## src/rtl/vertical_scale_controller.sv

```systemverilog
// Two-channel vertical scale controller: debounced up/down buttons step a
// one-hot x8 scale factor for the channel chosen by channelSelect.
module vertical_scale_controller #(
  parameter int SCALE_FACTOR_SIZE = 10,
  parameter int DEBOUNCE_CYCLES   = 1000000
) (
  input  logic                         clock,
  input  logic                         resetN,
  input  logic                         buttonUp,
  input  logic                         buttonDown,
  input  logic                         channelSelect,
  output logic [SCALE_FACTOR_SIZE-1:0] verticalScaleFactorTimes8Channel1,
  output logic [SCALE_FACTOR_SIZE-1:0] verticalScaleFactorTimes8Channel2,
  output logic                         scaleChanged,
  output logic [3:0]                   o_dbg_state
);

  localparam int CW = $clog2(DEBOUNCE_CYCLES) + 1;
  localparam logic [CW-1:0] L_TERM = CW'(DEBOUNCE_CYCLES - 1);
  localparam logic [SCALE_FACTOR_SIZE-1:0] L_UNITY = SCALE_FACTOR_SIZE'(8);
  localparam logic [SCALE_FACTOR_SIZE-1:0] L_MIN   = SCALE_FACTOR_SIZE'(1);
  localparam logic [SCALE_FACTOR_SIZE-1:0] L_MAX   = L_MIN << (SCALE_FACTOR_SIZE - 1);

  typedef enum logic [1:0] {
    ST_RELEASED     = 2'd0,
    ST_PRESS_WAIT   = 2'd1,
    ST_PRESSED      = 2'd2,
    ST_RELEASE_WAIT = 2'd3
  } deb_state_t;

  // Bit 0 is the up button, bit 1 the down button throughout.
  logic [1:0] w_raw;
  logic [1:0] r_sync1;
  logic [1:0] r_sync2;
  logic [1:0] w_event;

  assign w_raw = {buttonDown, buttonUp};

  always_ff @(posedge clock or negedge resetN) begin
    if (!resetN) begin
      r_sync1 <= 2'b00;
      r_sync2 <= 2'b00;
    end else begin
      r_sync1 <= w_raw;
      r_sync2 <= r_sync1;
    end
  end

  genvar g;
  generate
    for (g = 0; g < 2; g++) begin : g_deb
      deb_state_t    r_state;
      logic [CW-1:0] r_cnt;

      // The press event fires on the edge that completes the qualifying run,
      // so the factor register can take it on that same edge.
      assign w_event[g] = (r_state == ST_PRESS_WAIT) && r_sync2[g] && (r_cnt == L_TERM);

      always_ff @(posedge clock or negedge resetN) begin
        if (!resetN) begin
          r_state <= ST_RELEASED;
          r_cnt   <= '0;
        end else begin
          case (r_state)
            ST_RELEASED: begin
              if (r_sync2[g]) begin
                r_state <= ST_PRESS_WAIT;
                r_cnt   <= '0;
              end
            end
            ST_PRESS_WAIT: begin
              if (!r_sync2[g]) begin
                r_state <= ST_RELEASED;
                r_cnt   <= '0;
              end else if (r_cnt == L_TERM) begin
                r_state <= ST_PRESSED;
                r_cnt   <= '0;
              end else begin
                r_cnt <= r_cnt + CW'(1);
              end
            end
            ST_PRESSED: begin
              if (!r_sync2[g]) begin
                r_state <= ST_RELEASE_WAIT;
                r_cnt   <= '0;
              end
            end
            ST_RELEASE_WAIT: begin
              if (r_sync2[g]) begin
                r_state <= ST_PRESSED;
                r_cnt   <= '0;
              end else if (r_cnt == L_TERM) begin
                r_state <= ST_RELEASED;
                r_cnt   <= '0;
              end else begin
                r_cnt <= r_cnt + CW'(1);
              end
            end
            default: begin
              r_state <= ST_RELEASED;
              r_cnt   <= '0;
            end
          endcase
        end
      end
    end
  endgenerate

  assign o_dbg_state = {g_deb[1].r_state, g_deb[0].r_state};

  logic                         w_up;
  logic                         w_dn;
  logic [SCALE_FACTOR_SIZE-1:0] w_target;
  logic [SCALE_FACTOR_SIZE-1:0] w_next;
  logic                         w_change;
  logic [SCALE_FACTOR_SIZE-1:0] r_factor1;
  logic [SCALE_FACTOR_SIZE-1:0] r_factor2;
  logic                         r_changed;

  // Simultaneous up and down cancel each other out.
  assign w_up = w_event[0] & ~w_event[1];
  assign w_dn = w_event[1] & ~w_event[0];

  always_comb begin
    w_target = channelSelect ? r_factor2 : r_factor1;
    w_next   = w_target;
    w_change = 1'b0;
    if (w_up && (w_target != L_MAX)) begin
      w_next   = w_target << 1;
      w_change = 1'b1;
    end else if (w_dn && (w_target != L_MIN)) begin
      w_next   = w_target >> 1;
      w_change = 1'b1;
    end
  end

  always_ff @(posedge clock or negedge resetN) begin
    if (!resetN) begin
      r_factor1 <= L_UNITY;
      r_factor2 <= L_UNITY;
      r_changed <= 1'b0;
    end else begin
      r_changed <= w_change;
      if (w_change) begin
        if (channelSelect) r_factor2 <= w_next;
        else               r_factor1 <= w_next;
      end
    end
  end

  assign verticalScaleFactorTimes8Channel1 = r_factor1;
  assign verticalScaleFactorTimes8Channel2 = r_factor2;
  assign scaleChanged                      = r_changed;

endmodule

```

## config.mk

```make
export PLATFORM = asap7
export DESIGN_NAME = vertical_scale_controller
export DESIGN_NICKNAME = d
export VERILOG_FILES = /design/src/rtl/vertical_scale_controller.sv
export SDC_FILE = /design/constraint.sdc
export NUM_CORES = 1
export LEC_CHECK = 0
export ABC_CLOCK_PERIOD_IN_PS = 370
export BUFFER_PORTS_ARGS = -buffer_cell BUFx4_ASAP7_75t_R
export CORE_MARGIN = 3
export CORE_UTILIZATION = 24
export CORNER = BC
export DETAILED_ROUTE_END_ITERATION = 16
export PLACE_DENSITY = 0.43
export SYNTH_ARGS = -nofsm -noshare
export SYNTH_HDL_FRONTEND = slang
export SYNTH_SLANG_ARGS = --single-unit
export TNS_END_PERCENT = 30
```

## constraint.sdc

```tcl
# times in ps, capacitances in fF
create_clock -name clock -period 370 [get_ports clock]
set_clock_uncertainty 10 [all_clocks]
set_input_delay 74 -clock clock [delete_from_list [all_inputs] [get_ports clock]]
set_output_delay 74 -clock clock [all_outputs]
set_load 0.5 [all_outputs]
```

Yosys cells after proc, flatten, opt, wreduce, memory -nomap -nowiden

Cells that the tools add are included.

$add $sub $neg: 2
Equal/unequal tests: 18
Mux-type cells: 31
Bitwise logic cells: 5
Reductions and logical operators: 14

Operator list:

| cell                                                               | number |
|---|---|
| 21-bit two-way mux                                                 | 10 |
| 21-bit one-hot mux with 4 select lines                             | 2 |
| 21-bit by 1-bit adder with 21-bit output (second input constant)   | 2 |
| 21-bit by 20-bit == test with 1-bit output (second input constant) | 2 |
| 10-bit two-way mux                                                 | 3 |
| 2-bit two-way mux                                                  | 12 |
| 2-bit one-hot mux with 4 select lines                              | 2 |
| 10-bit by 1-bit != test with 1-bit output (second input constant)  | 1 |
| 10-bit != test (second input constant)                             | 1 |
| 2-bit == test (second input constant)                              | 4 |
| 2-bit != test (second input constant)                              | 4 |
| 2-bit AND reduction                                                | 4 |
| 4-bit AND reduction                                                | 2 |
| 1-bit logical AND                                                  | 6 |
| 3-bit by 2-bit != test with 1-bit output (second input constant)   | 2 |
| 3-bit != test (second input constant)                              | 2 |
| 2-bit by 1-bit == test with 1-bit output (second input constant)   | 2 |
| 2-bit zero test                                                    | 2 |
| 1-bit NOT                                                          | 3 |
| 1-bit bitwise AND                                                  | 2 |
| 1-bit two-way mux                                                  | 2 |

Flip-flop bits (word level): 71
Bits of input ports: 5
Output and inout bits: 25
Word-level logic and storage cells: 79

Longest topological paths before layout

Gate-level depths: netlist (run 1).

Depth in word-level cells: 9
Gate-level depth with buffers: 11
Mapped depth without buffers: 7

Worst setup path before layout (run 1)

OpenSTA, ideal clock, no wires.

Kind: input-to-reg
From: in channelSelect
To: reg r_factor2[1], in the netlist verticalScaleFactorTimes8Channel2[1]
Library setup time: 14.7 ps
Arrival time: 267.4 ps
Data required time: 345.3 ps
Path slack: 77.9 ps
Stages on the path: 10
Buffers on the path: 3
Cells stage by stage: BUFx4f > AND5x1 > AO21x1 > AND4x1 > NOR3x1 > BUFx6f > OA21x2 > BUFx3 > NOR2x1 > AO31x2

Cells in the longest elaborated chain, start to end: 6
Elaborated cells between the ends (all ways): 10
Classes of those cells: eq/ne (2); mux (5); reduce/logical (3)

Ends and longest elaborated chain:

| item                                      | RTL line | text |
|---|---|---|
| start, declared                           | 11       | `input logic channelSelect,` |
| 10-bit two-way mux                        | 125      | `w_target = channelSelect ? r_factor2 : r_factor1;` |
| 10-bit by 1-bit != test with 1-bit output | 131      | `end else if (w_dn && (w_target != L_MIN)) begin` |
| 1-bit logical AND                         | 131      |  |
| 1-bit two-way mux                         | 131      |  |
| 1-bit two-way mux                         | 128      | `if (w_up && (w_target != L_MAX)) begin` |
| 2-bit AND reduction (no line)             | n/a      |  |
| end signal, assigned                      | 145      | `if (channelSelect) r_factor2 <= w_next;` |
| end, declared                             | 117      | `logic [SCALE_FACTOR_SIZE-1:0] r_factor2;` |

Parallel ways exist; a longest one is shown, timed or not.
A chain may end at the register's enable or synchronous reset.

Worst setup path in the final report (run 1)

From: reg g_deb[0].r_cnt[0]
To: reg g_deb[0].r_cnt[17]

Cells in the longest elaborated chain, start to end: 4
Elaborated cells between the ends (all ways): 6
Classes of those cells: add/sub (1); eq/ne (1); mux (4)

Ends and longest elaborated chain:

| item                                                                                                          | RTL line | text |
|---|---|---|
| start, declared                                                                                               | 53       | `logic [CW-1:0] r_cnt;` |
| start signal, assigned                                                                                        | 79       | `r_cnt <= r_cnt + CW'(1);` |
| start signal, assigned                                                                                        | 96       | `r_cnt <= r_cnt + CW'(1);` |
| 21-bit by 1-bit adder with 21-bit output / 21-bit by 20-bit == test with 1-bit output (equally long branches) | n/a      |  |
| 21-bit two-way mux *                                                                                          | 75, 92   |  |
| 21-bit two-way mux, on equally long branches                                                                  | 89, 72   |  |
| 21-bit one-hot mux with 4 select lines *                                                                      | 64       | `case (r_state)` |

Mark *: on every way between the ends. The rest lies on a longest branch, timed or not.

==> results of run 1 <==
[Yosys cell counts, types with 2 or more instances]
master and count:
DFFASRHQNx1 71, OAI22x1 7, AND2x4 3, AND5x1 4
OA21x2 6, OA211x2 5, BUFx2 7, NOR2x1 22
OR4x1 12, AND4x1 7, INVx1 42, OR2x2 24
AND3x1 36, BUFx3 5, OAI21x1 17, OR5x1 4
XNOR2x2 3, AO211x2 2, AND2x2 21, XOR2x2 10
NAND2x1 27, BUFx6f 3, AO31x2 14, AOI21x1 3
OR3x1 18, NOR3x1 3, AO21x1 18
[power by group through the flow]
stage	registers [µW]	clock network, µW	logic [µW]
global route	206	252	67.0
CTS	205	244	63.3
global placement	211	0	63.0
detailed placement	211	0	63.1
floorplan	209	0	45.5
finish	205	236	62.4
[state kept, by name, indices dropped and copies added (netlist names)]
| signal | cells |
|---|---|
| r_sync2 | 2 |
| g_deb.r_cnt | 42 |
| scaleChanged | 1 |
| verticalScaleFactorTimes8Channel1 | 10 |
| verticalScaleFactorTimes8Channel2 | 10 |
| r_sync1 | 2 |
| g_deb.r_state | 4 |
[placed cells by master, fill, tap and decap left out, drive strengths merged]
cell / instances
NOR3: 4
NOR2: 22
XNOR2: 3
AO211: 2
OR2: 25
AO21: 18
INV: 43
AOI21: 3
AND2: 24
DFFASRHQN: 71
OR3: 18
OA211: 5
OA21: 6
OAI22: 7
XOR2: 10
AND4: 8
NAND2: 27
AND5: 5
OR5: 4
AND3: 36
AO31: 14
TIEHI: 71
NAND3: 1
OR4: 12
AOI22: 1
BUF: 47
OAI21: 17
[through the flow]
step                      setup WS, ps  utilization (%)  instance area (µm²)  hold WS, ps
final                             64.1             28.8                 70.2         20.4
after global routing              56.1             28.8                 70.2         16.1
after CTS                         65.0             28.8                 70.2         17.5
after detailed placement          40.0             28.0                 68.2         21.1
after global placement            43.2             28.0                 68.2         21.2
after floorplan                   77.9                -                 63.4         20.8
[logic make-up (layout without fill, tap and decap cells)]
kind of cell / count (synthesis) / count (layout) / synth area share, %
AO/OA/AOI/OAI: 73 / 73 / 16.6
buffers and inverters: 59 / 90 / 5.97
XOR/XNOR: 13 / 13 / 3.45
other: 1 / 71 / 0.0725
flip-flops: 71 / 71 / 44.6
AND/OR/NAND/NOR: 186 / 186 / 29.3
[cell type report]
| type | instances | share of cell area, % |
|---|---|---|
| well taps | 114 | 4.73 |
| repair buffers | 32 | 4.59 |
| multi-input cells | 272 | 42.4 |
| inverters | 42 | 2.62 |
| clock inverters | 1 | 0.104 |
| flip-flops and latches | 71 | 38.3 |
| clock buffers | 15 | 2.76 |
| tie cells | 71 | 4.42 |
[worst max path at each step]
stage,startpoint,end,slack [ps]
2_1_floorplan,channelSelect,verticalScaleFactorTimes8Channel2[1]$_DFFE_PN0P_,78
3_3_place_gp,channelSelect,verticalScaleFactorTimes8Channel2[7]$_DFFE_PN0P_,43
3_5_place_dp,channelSelect,verticalScaleFactorTimes8Channel1[7]$_DFFE_PN0P_,40
4_1_cts,g_deb[0].r_cnt[0]$_DFFE_PN0P_,g_deb[0].r_cnt[17]$_DFFE_PN0P_,65
5_1_grt,g_deb[0].r_cnt[0]$_DFFE_PN0P_,g_deb[0].r_cnt[17]$_DFFE_PN0P_,56
6_report,g_deb[0].r_cnt[0]$_DFFE_PN0P_,g_deb[0].r_cnt[17]$_DFFE_PN0P_,64
[worst reg2reg max path, stage delays in order, from the launching register on]
cell,delay [ps]
DFFASRHQNx1,55
OR4x1,35
AO211x2,28
OR4x1,42
OR5x1,56
OR2x2,30
XOR2x2,26
AND2x4,13
[routing by layer]
metal | vias up | wire length (µm) | track usage (%) | share of wire, %
M7 | - | 0 | 0 | 0
M6 | 0 | 0 | 0 | 0
M5 | 0 | 15 | 0.666 | 1.2
M4 | 19 | 78 | 1.20 | 6.3
M3 | 130 | 579 | 5.86 | 47
M2 | 2256 | 555 | 7.43 | 45
M1 | 1501 | - | - | -
==> flow_summary_export.csv, run 1 <==
group,metric,value,unit
run_status,status,"finished clean",
timing,min_period_over_period,82.7,%
logic_synthesis,ys_ff_latch,71,
floorplanning,ios,30,
min_path,hold_end,"r_sync1[0]$_DFF_PN0_",
clock_tree,ctsResizeCount,0,
clock_tree,clock-root-buffer,"BUFx4",
logic_synthesis,yosysSeqAreaShare,44.6,%
clock_tree,clk_pin_slew_worst_paths,16,ps
power_and_ir_drop,power.total,504,µW
worst_setup_path,worstPathBufferInverterCount,0,
cells_and_area,antenna_cells,0,
worst_setup_path,cp_max_fo,8,
logic_synthesis,synth_area,60.4,µm²
worst_setup_path,startpoint_type,"register",
worst_setup_path,rrSetupSlack,64,ps
worst_setup_path,reg2reg_to,"g_deb[0].r_cnt[17]$_DFFE_PN0P_",
routing,initialDrtViolationCount,70,
logic_synthesis,ys_warn_count,1,
worst_setup_path,endpoint_kind,"register",
grt,grt_pass1_wl,1.93,mm
floorplanning,start_util,24.8,%
routing,via_per_inst,6.32,
grt,grt_overflow,0,
routing,drc_errors,0,
power_and_ir_drop,cellLeakagePower,0.0346,µW
worst_setup_path,critPathTopFamily,"simple AND/OR/NAND/NOR gates",
power_and_ir_drop,p_seq_share,40.8,%
routing,num_vias,3906,
floorplanning,die_h,21.9,µm
cells_and_area,area_growth,16.3,%
grt,grt_usage,3.11,%
logic_synthesis,synth.avg_cell_area,0.150,µm²
logic_synthesis,synth_top_cell_by_area,"DFFASRHQNx1",
grt,grt_pass1_vias,3596,
worst_setup_path,cp.depth,7,
clock_tree,numCtsBuffers,9,
power_and_ir_drop,peakVddDrop,1.93,mV
clock_tree,cts_tree,"done",
worst_setup_path,critical_path_required,395,ps
worst_setup_path,worst-setup-path-type,"reg -> reg",
power_and_ir_drop,p_clk_share,46.8,%
place,dp.final_hpwl,888,µm
timing,slew_violations,0,
cells_and_area,layout.cells.non_filler,618,
timing,period_minus_slack,306,ps
logic_synthesis,synth_cell_types,36,
place,gp_congestion,0.524,
worst_setup_path,r2r_cells,7,
logic_synthesis,ys_top_cells_by_area,"DFFASRHQNx1 45%, AO31x2 5.4%, AND3x1 5.2%, NAND2x1 3.9%, OR2x2 3.5%",
power_and_ir_drop,comb_power_share,12.4,%
floorplanning,chipWidth,21.9,µm
min_path,hp-start,"buttonUp",
flow_run,cap_viol_max_count,0,
clock_tree,clk_path_buf_depth,2,
clock_tree,cts_sinks,71,
timing,worst_pin_slew,185,ps
routing,firstDrtPassIters,4,
routing,drtAntennaViolNets,0,
timing,rsz0062_at_grt,"false",
min_path,hold_class,"in -> reg",
grt,grt_max_degree,72,
timing,fmax,3.27,GHz
worst_setup_path,crit_path_frequent_cell,"OR4x1",
worst_setup_path,reg2reg_from,"g_deb[0].r_cnt[0]$_DFFE_PN0P_",
worst_setup_path,arrival,331,ps
timing,setup_viol,0,
logic_synthesis,synthArstFlopShare,100,%
logic_synthesis,synthCells,403,
place,dp.cells,602,
clock_tree,cts_setup_buffers,0,
floorplanning,num_rows,57,
worst_setup_path,crit_chain,"OR4x1, AO211x2, OR4x1, OR5x1, OR2x2, XOR2x2, AND2x4",
power_and_ir_drop,switching_share,29.4,%
worst_setup_path,crit_path_top_delay_cell,"OR5x1",
floorplanning,core,244,µm²
clock_tree,cts_max_level,3,
power_and_ir_drop,power.density,7170,mW/mm²
clock_tree,ctsHoldBuffers,0,
power_and_ir_drop,netSwitchingPower,148,µW
cells_and_area,fillCellCount,1122,
clock_tree,clkLatencyLatePin,48,ps
cells_and_area,register_area,26.9,µm²
logic_synthesis,synth_flop_cell,"DFFASRHQNx1",
cells_and_area,finalNetCount,504,
min_path,worstHoldPathCells,1,
power_and_ir_drop,p_int,355,µW
place,io_buffer_count,29,
timing,finalHoldViolCount,0,
timing,relSlewSlack,42.2,%
routing,wire_per_inst,1.99,µm
logic_synthesis,synth_top_area_share,44.6,%
timing,timing.setup.tns,0,ps
floorplanning,dieArea,478,µm²
cells_and_area,multiInputGateArea,29.8,µm²
routing,wl,1.23,mm
worst_setup_path,slowest_delay,55,ps
cells_and_area,drive_above_1_share,27.8,%
No activity file was read; power rests on OpenSTA's default activity.
==> run 2, diff against run 1 <==
--- a/config.mk
+++ b/config.mk
@@ -5,7 +5,7 @@
 export SDC_FILE = /design/constraint.sdc
 export NUM_CORES = 1
 export LEC_CHECK = 0
-export ABC_CLOCK_PERIOD_IN_PS = 370
+export ABC_CLOCK_PERIOD_IN_PS = 300
 export BUFFER_PORTS_ARGS = -buffer_cell BUFx4_ASAP7_75t_R
 export CORE_MARGIN = 3
 export CORE_UTILIZATION = 24
==> constraint.sdc (replaced) <==
# times in ps, capacitances in fF
create_clock -name clock -period 300 [get_ports clock]
set_clock_uncertainty 10 [all_clocks]
set_input_delay 60 -clock clock [delete_from_list [all_inputs] [get_ports clock]]
set_output_delay 60 -clock clock [all_outputs]
set_load 0.5 [all_outputs]
==> flow_summary_export.csv, run 2 (synthesis gave the netlist of run 1 again) <==
group,metric,value,unit
power_and_ir_drop,peakVddDrop,2.58,mV
clock_tree,numCtsBuffers,9,
timing,rsz0062_at_grt,"false",
timing,slew_violations,0,
power_and_ir_drop,comb_power_share,12.6,%
clock_tree,cts_tree,"done",
timing,setup_viol,0,
grt,grt_usage,3.23,%
cells_and_area,drive_above_1_share,28.8,%
timing,min_period_over_period,93.4,%
worst_setup_path,critPathTopFamily,"simple AND/OR/NAND/NOR gates",
cells_and_area,mostFrequentLayoutCells,"71 x DFFASRHQNx1, 71 x TIEHIx1, 42 x INVx1, 38 x BUFx4, 36 x AND3x1",
routing,firstDrtPassIters,4,
cells_and_area,largest_register,"g_deb.r_cnt",
routing,num_vias,3965,
worst_setup_path,slowest_delay,55,ps
clock_tree,clk_pin_slew_worst_paths,18,ps
cells_and_area,finalNetCount,512,
floorplanning,chipWidth,21.9,µm
cells_and_area,area_growth,17.3,%
clock_tree,clk_path_buf_depth,2,
timing,worst_pin_slew,179,ps
clock_tree,clkLatencyLatePin,49,ps
worst_setup_path,endpoint_kind,"register",
clock_tree,cts_max_level,3,
timing,finalHoldViolCount,0,
worst_setup_path,arrival,305,ps
routing,via_per_inst,6.34,
floorplanning,dieArea,478,µm²
routing,wl,1.27,mm
place,gp_congestion,0.528,
worst_setup_path,worst-setup-path-type,"reg -> reg",
timing,timing.setup.tns,0,ps
timing,relSlewSlack,44.2,%
grt,grt_overflow,0,
worst_setup_path,startpoint_type,"register",
place,io_buffer_count,29,
worst_setup_path,critical_path_required,325,ps
cells_and_area,antenna_cells,0,
min_path,hold_class,"in -> reg",
timing,period_minus_slack,280,ps
clock_tree,cts_sinks,71,
floorplanning,core,244,µm²
clock_tree,clock-root-buffer,"BUFx4",
floorplanning,num_rows,57,
cells_and_area,largest_register_ffs,42,
worst_setup_path,crit_path_top_delay_cell,"DFFASRHQNx1",
worst_setup_path,crit_chain,"OR4x1, OR3x1, OR5x1, AND3x1, OA21x2, NOR2x1, AO31x2",
routing,initialDrtViolationCount,43,
clock_tree,ctsResizeCount,0,
place,dp.final_hpwl,918,µm
cells_and_area,layout.cells.non_filler,625,
power_and_ir_drop,p_clk_share,46.1,%
power_and_ir_drop,power.density,8670,mW/mm²
flow_run,cap_viol_max_count,0,
routing,drc_errors,0,
timing,fmax,3.57,GHz
power_and_ir_drop,switching_share,31.4,%
routing,m4_length,78,µm
worst_setup_path,worstPathBufferInverterCount,0,
power_and_ir_drop,p_seq_share,41.3,%
worst_setup_path,cp_max_fo,11,
routing,wire_per_inst,2.04,µm
run_status,status,"finished clean",
routing,wirelength_m2,565,µm
clock_tree,ctsHoldBuffers,0,
clock_tree,cts_setup_buffers,0,
routing,m3WireLength,613,µm
power_and_ir_drop,p_int,421,µW
routing,top_layer,"M5",
floorplanning,die_h,21.9,µm
power_and_ir_drop,cellLeakagePower,0.0355,µW
routing,drtAntennaViolNets,0,
grt,grt_max_degree,72,
place,dp.cells,610,
grt,grt_pass1_wl,1.98,mm
power_and_ir_drop,netSwitchingPower,193,µW
floorplanning,ios,30,
floorplanning,start_util,24.8,%
grt,grt_pass1_vias,3611,
==> run 2: cell count changes in the layout (fill, tap and decap cells not counted), sizes merged <==
| cell | change |
|---|---|
| INV | +2 |
| BUF | +5 |
==> run 2: metal layers <==
layer  vias to the layer above  GRT usage, %
M1                        1515             -
M2                        2321          7.64
M3                         112          6.11
M4                          17          1.29
M5                           0         0.690
M6                           0             0
M7                           -             0
==> run 2: path summary, 6_finish.rpt <==
kind                                                from                                          endpoint  slack [ps]  cells past startpoint
setup / recovery           g_deb[1].r_cnt[0]$_DFFE_PN0P_  verticalScaleFactorTimes8Channel1[4]$_DFFE_PN0P_          20                      7
hold / removal                                  buttonUp                              r_sync1[0]$_DFF_PN0_           4                      1
setup reg to reg           g_deb[1].r_cnt[0]$_DFFE_PN0P_  verticalScaleFactorTimes8Channel1[4]$_DFFE_PN0P_          20                      7
hold reg to reg                     r_sync1[0]$_DFF_PN0_                              r_sync2[0]$_DFF_PN0_          20                      1
max in group asynchronous                         resetN                    g_deb[0].r_cnt[10]$_DFFE_PN0P_         211                      1
min in group asynchronous                         resetN  verticalScaleFactorTimes8Channel1[4]$_DFFE_PN0P_          13                      1
==> run 2: layout make-up <==
class | instances | area (µm²)
clock inverter | 3 | 0.277
tap | 114 | 3.32
inverter | 42 | 1.84
clock buffer | 12 | 1.62
sequential | 71 | 26.9
multi-input combinational | 272 | 29.8
fill | 1139 | 173
tie | 71 | 3.11
timing repair buffer | 40 | 3.92
==> run 2: power groups by stage <==
stage | combinational (µW) | clock, µW | sequential, µW
6_report | 77.6 | 283 | 253
5_1_grt | 83.0 | 301 | 254
4_1_cts | 78.9 | 291 | 254
3_5_place_dp | 78.8 | 0 | 260
3_3_place_gp | 78.4 | 0 | 260
2_1_floorplan | 56.1 | 0 | 257
==> run 2: through the flow <==
step	util (%)	worst slack (ps)	hold WS (ps)	total power, µW	cell area, µm²
global route	29.1	10.8	0.0138	638	70.8
detailed placement	28.3	5.08	21.1	339	68.9
finish	29.1	19.8	4.39	614	70.8
floorplan	-	17.2	20.8	313	63.4
global placement	28.3	8.18	21.1	339	68.9
CTS	29.1	20.6	1.41	623	70.8
==> run 3, diff against run 2 <==
--- a/config.mk
+++ b/config.mk
@@ -5,7 +5,7 @@
 export SDC_FILE = /design/constraint.sdc
 export NUM_CORES = 1
 export LEC_CHECK = 0
-export ABC_CLOCK_PERIOD_IN_PS = 300
+export ABC_CLOCK_PERIOD_IN_PS = 280
 export BUFFER_PORTS_ARGS = -buffer_cell BUFx4_ASAP7_75t_R
 export CORE_MARGIN = 3
 export CORE_UTILIZATION = 24
==> constraint.sdc (replaced) <==
# times in ps, capacitances in fF
create_clock -name clock -period 280 [get_ports clock]
set_clock_uncertainty 10 [all_clocks]
set_input_delay 56 -clock clock [delete_from_list [all_inputs] [get_ports clock]]
set_output_delay 56 -clock clock [all_outputs]
set_load 0.5 [all_outputs]
==> flow_summary_export.csv, run 3 (synthesis gave the netlist of run 1 again) <==
group,metric,value,unit
run_status,status,"finished clean",
cells_and_area,antenna_cells,0,
cells_and_area,area_growth,20.6,%
timing,worst_pin_slew,156,ps
timing,setup_viol,0,
worst_setup_path,cp_max_fo,11,
grt,grt_pass1_wl,1.98,mm
routing,wl,1.27,mm
place,dp.final_hpwl,955,µm
routing,firstDrtPassIters,4,
floorplanning,start_util,24.8,%
cells_and_area,mostFrequentLayoutCells,"71 x DFFASRHQNx1, 71 x TIEHIx1, 42 x INVx1, 38 x BUFx4, 36 x AND3x1",
clock_tree,numCtsBuffers,9,
grt,grt_pass1_vias,3715,
routing,m3WireLength,601,µm
clock_tree,clkLatencyLatePin,49,ps
cells_and_area,largest_register_ffs,42,
grt,grt_overflow,0,
routing,drtAntennaViolNets,0,
floorplanning,dieArea,478,µm²
grt,grt_usage,3.22,%
cells_and_area,drive_above_1_share,32.1,%
floorplanning,num_rows,57,
timing,whs,9.58,ps
clock_tree,cts_sinks,71,
power_and_ir_drop,peakVddDrop,2.25,mV
timing,fmax,3.67,GHz
cells_and_area,multiInputGateArea,29.8,µm²
worst_setup_path,worst-setup-path-type,"reg -> reg",
clock_tree,ctsResizeCount,0,
worst_setup_path,critical_path_required,307,ps
power_and_ir_drop,cellLeakagePower,0.0383,µW
flow_run,cap_viol_max_count,0,
cells_and_area,finalInstanceArea,72.8,µm²
routing,wire_per_inst,1.95,µm
floorplanning,core,244,µm²
floorplanning,chipWidth,21.9,µm
clock_tree,clock-root-buffer,"BUFx4",
place,gp_congestion,0.538,
place,dp.cells,631,
place,dpl_cell_area,70.8,µm²
timing,period_minus_slack,272,ps
worst_setup_path,slowest_delay,46,ps
routing,initialDrtViolationCount,49,
routing,drc_errors,0,
worst_setup_path,startpoint_type,"register",
timing,slew_violations,0,
clock_tree,ctsHoldBuffers,2,
cells_and_area,fillCellCount,1155,
clock_tree,clk_pin_slew_worst_paths,19,ps
worst_setup_path,crit_path_top_delay_cell,"DFFASRHQNx1",
cells_and_area,register_area,26.9,µm²
floorplanning,die_h,21.9,µm
clock_tree,cts_tree,"done",
cells_and_area,largest_register,"g_deb.r_cnt",
clock_tree,cts_max_level,3,
routing,wirelength_m2,578,µm
timing,relSlewSlack,51.3,%
worst_setup_path,arrival,299,ps
worst_setup_path,endpoint_kind,"register",
timing,min_period_over_period,97.3,%
routing,m4_length,75,µm
clock_tree,cts_setup_buffers,0,
grt,grt_max_degree,52,
timing,timing.setup.tns,0,ps
place,io_buffer_count,29,
floorplanning,ios,30,
timing,rsz0062_at_grt,"false",
worst_setup_path,crit_chain,"OR4x1, OR3x1, OR5x1, AND3x1, OA21x2, NOR2x1, AO31x2",
timing,finalHoldViolCount,0,
min_path,hold_class,"in -> async",
routing,via_per_inst,6.20,
routing,num_vias,4033,
power_and_ir_drop,power.density,8870,mW/mm²
cells_and_area,layout.cells.non_filler,650,
cells_and_area,post-route-util,29.9,%
worst_setup_path,rrSetupSlack,8,ps
cells_and_area,finalNetCount,536,
clock_tree,clk_path_buf_depth,2,
-- run 3: area by class of cell --
class,count,share of cell area [%]
tie,71,4.27
tap,114,4.57
clock buffer,12,2.00
inverter,42,2.52
timing repair buffer,64,8.29
sequential,71,37.0
clock inverter,4,0.441
multi-input combinational,272,40.9
-- run 3: stage by stage --
step           total power, µW  setup slack, ps
6_report                   646             7.58
5_1_grt                    672             2.08
4_1_cts                    655             7.28
3_5_place_dp               368             2.96
3_3_place_gp               367             5.96
2_1_floorplan              336           -0.488
-- run 3: layer usage --
| layer | share of wire [%] | vias up | global-route usage (%) |
|---|---|---|---|
| M7 | 0 | - | 0 |
| M6 | 0 | 0 | 0 |
| M5 | 1.1 | 0 | 0.641 |
| M4 | 5.9 | 20 | 1.37 |
| M3 | 47 | 118 | 6.08 |
| M2 | 46 | 2331 | 7.61 |
| M1 | - | 1564 | - |
-- run 3: path summary, 6_finish.rpt --
check / endpoint / depth (start not counted) / start
min in group clock: r_sync1[0]$_DFF_PN0_ / 2 / buttonUp
max in group asynchronous: g_deb[1].r_cnt[15]$_DFFE_PN0P_ / 3 / resetN
worst max-delay path: verticalScaleFactorTimes8Channel1[3]$_DFFE_PN1P_ / 7 / g_deb[1].r_cnt[5]$_DFFE_PN0P_
worst min-delay path: verticalScaleFactorTimes8Channel1[5]$_DFFE_PN0P_ / 2 / resetN
worst max register to register: verticalScaleFactorTimes8Channel1[3]$_DFFE_PN1P_ / 7 / g_deb[1].r_cnt[5]$_DFFE_PN0P_
worst min register to register: r_sync2[0]$_DFF_PN0_ / 1 / r_sync1[0]$_DFF_PN0_
-- run 3: where the power goes --
| part | switching [µW] | internal [µW] | total (µW) | leakage [µW] |
|---|---|---|---|---|
| logic | 49.7 | 40.7 | 90.4 | 0.0291 |
| clock network | 148 | 137 | 286 | 0.00141 |
| registers | 11.2 | 258 | 270 | 0.00771 |
| total | 209 | 437 | 646 | 0.0383 |
-- run 3: worst max-delay path: cells and delay by family, from the launching register on --
family / cells / cell delay [ps]
and+or+nand+nor: 5 / 144
AOI/OAI and AO/OA: 2 / 57
DFF: 1 / 46
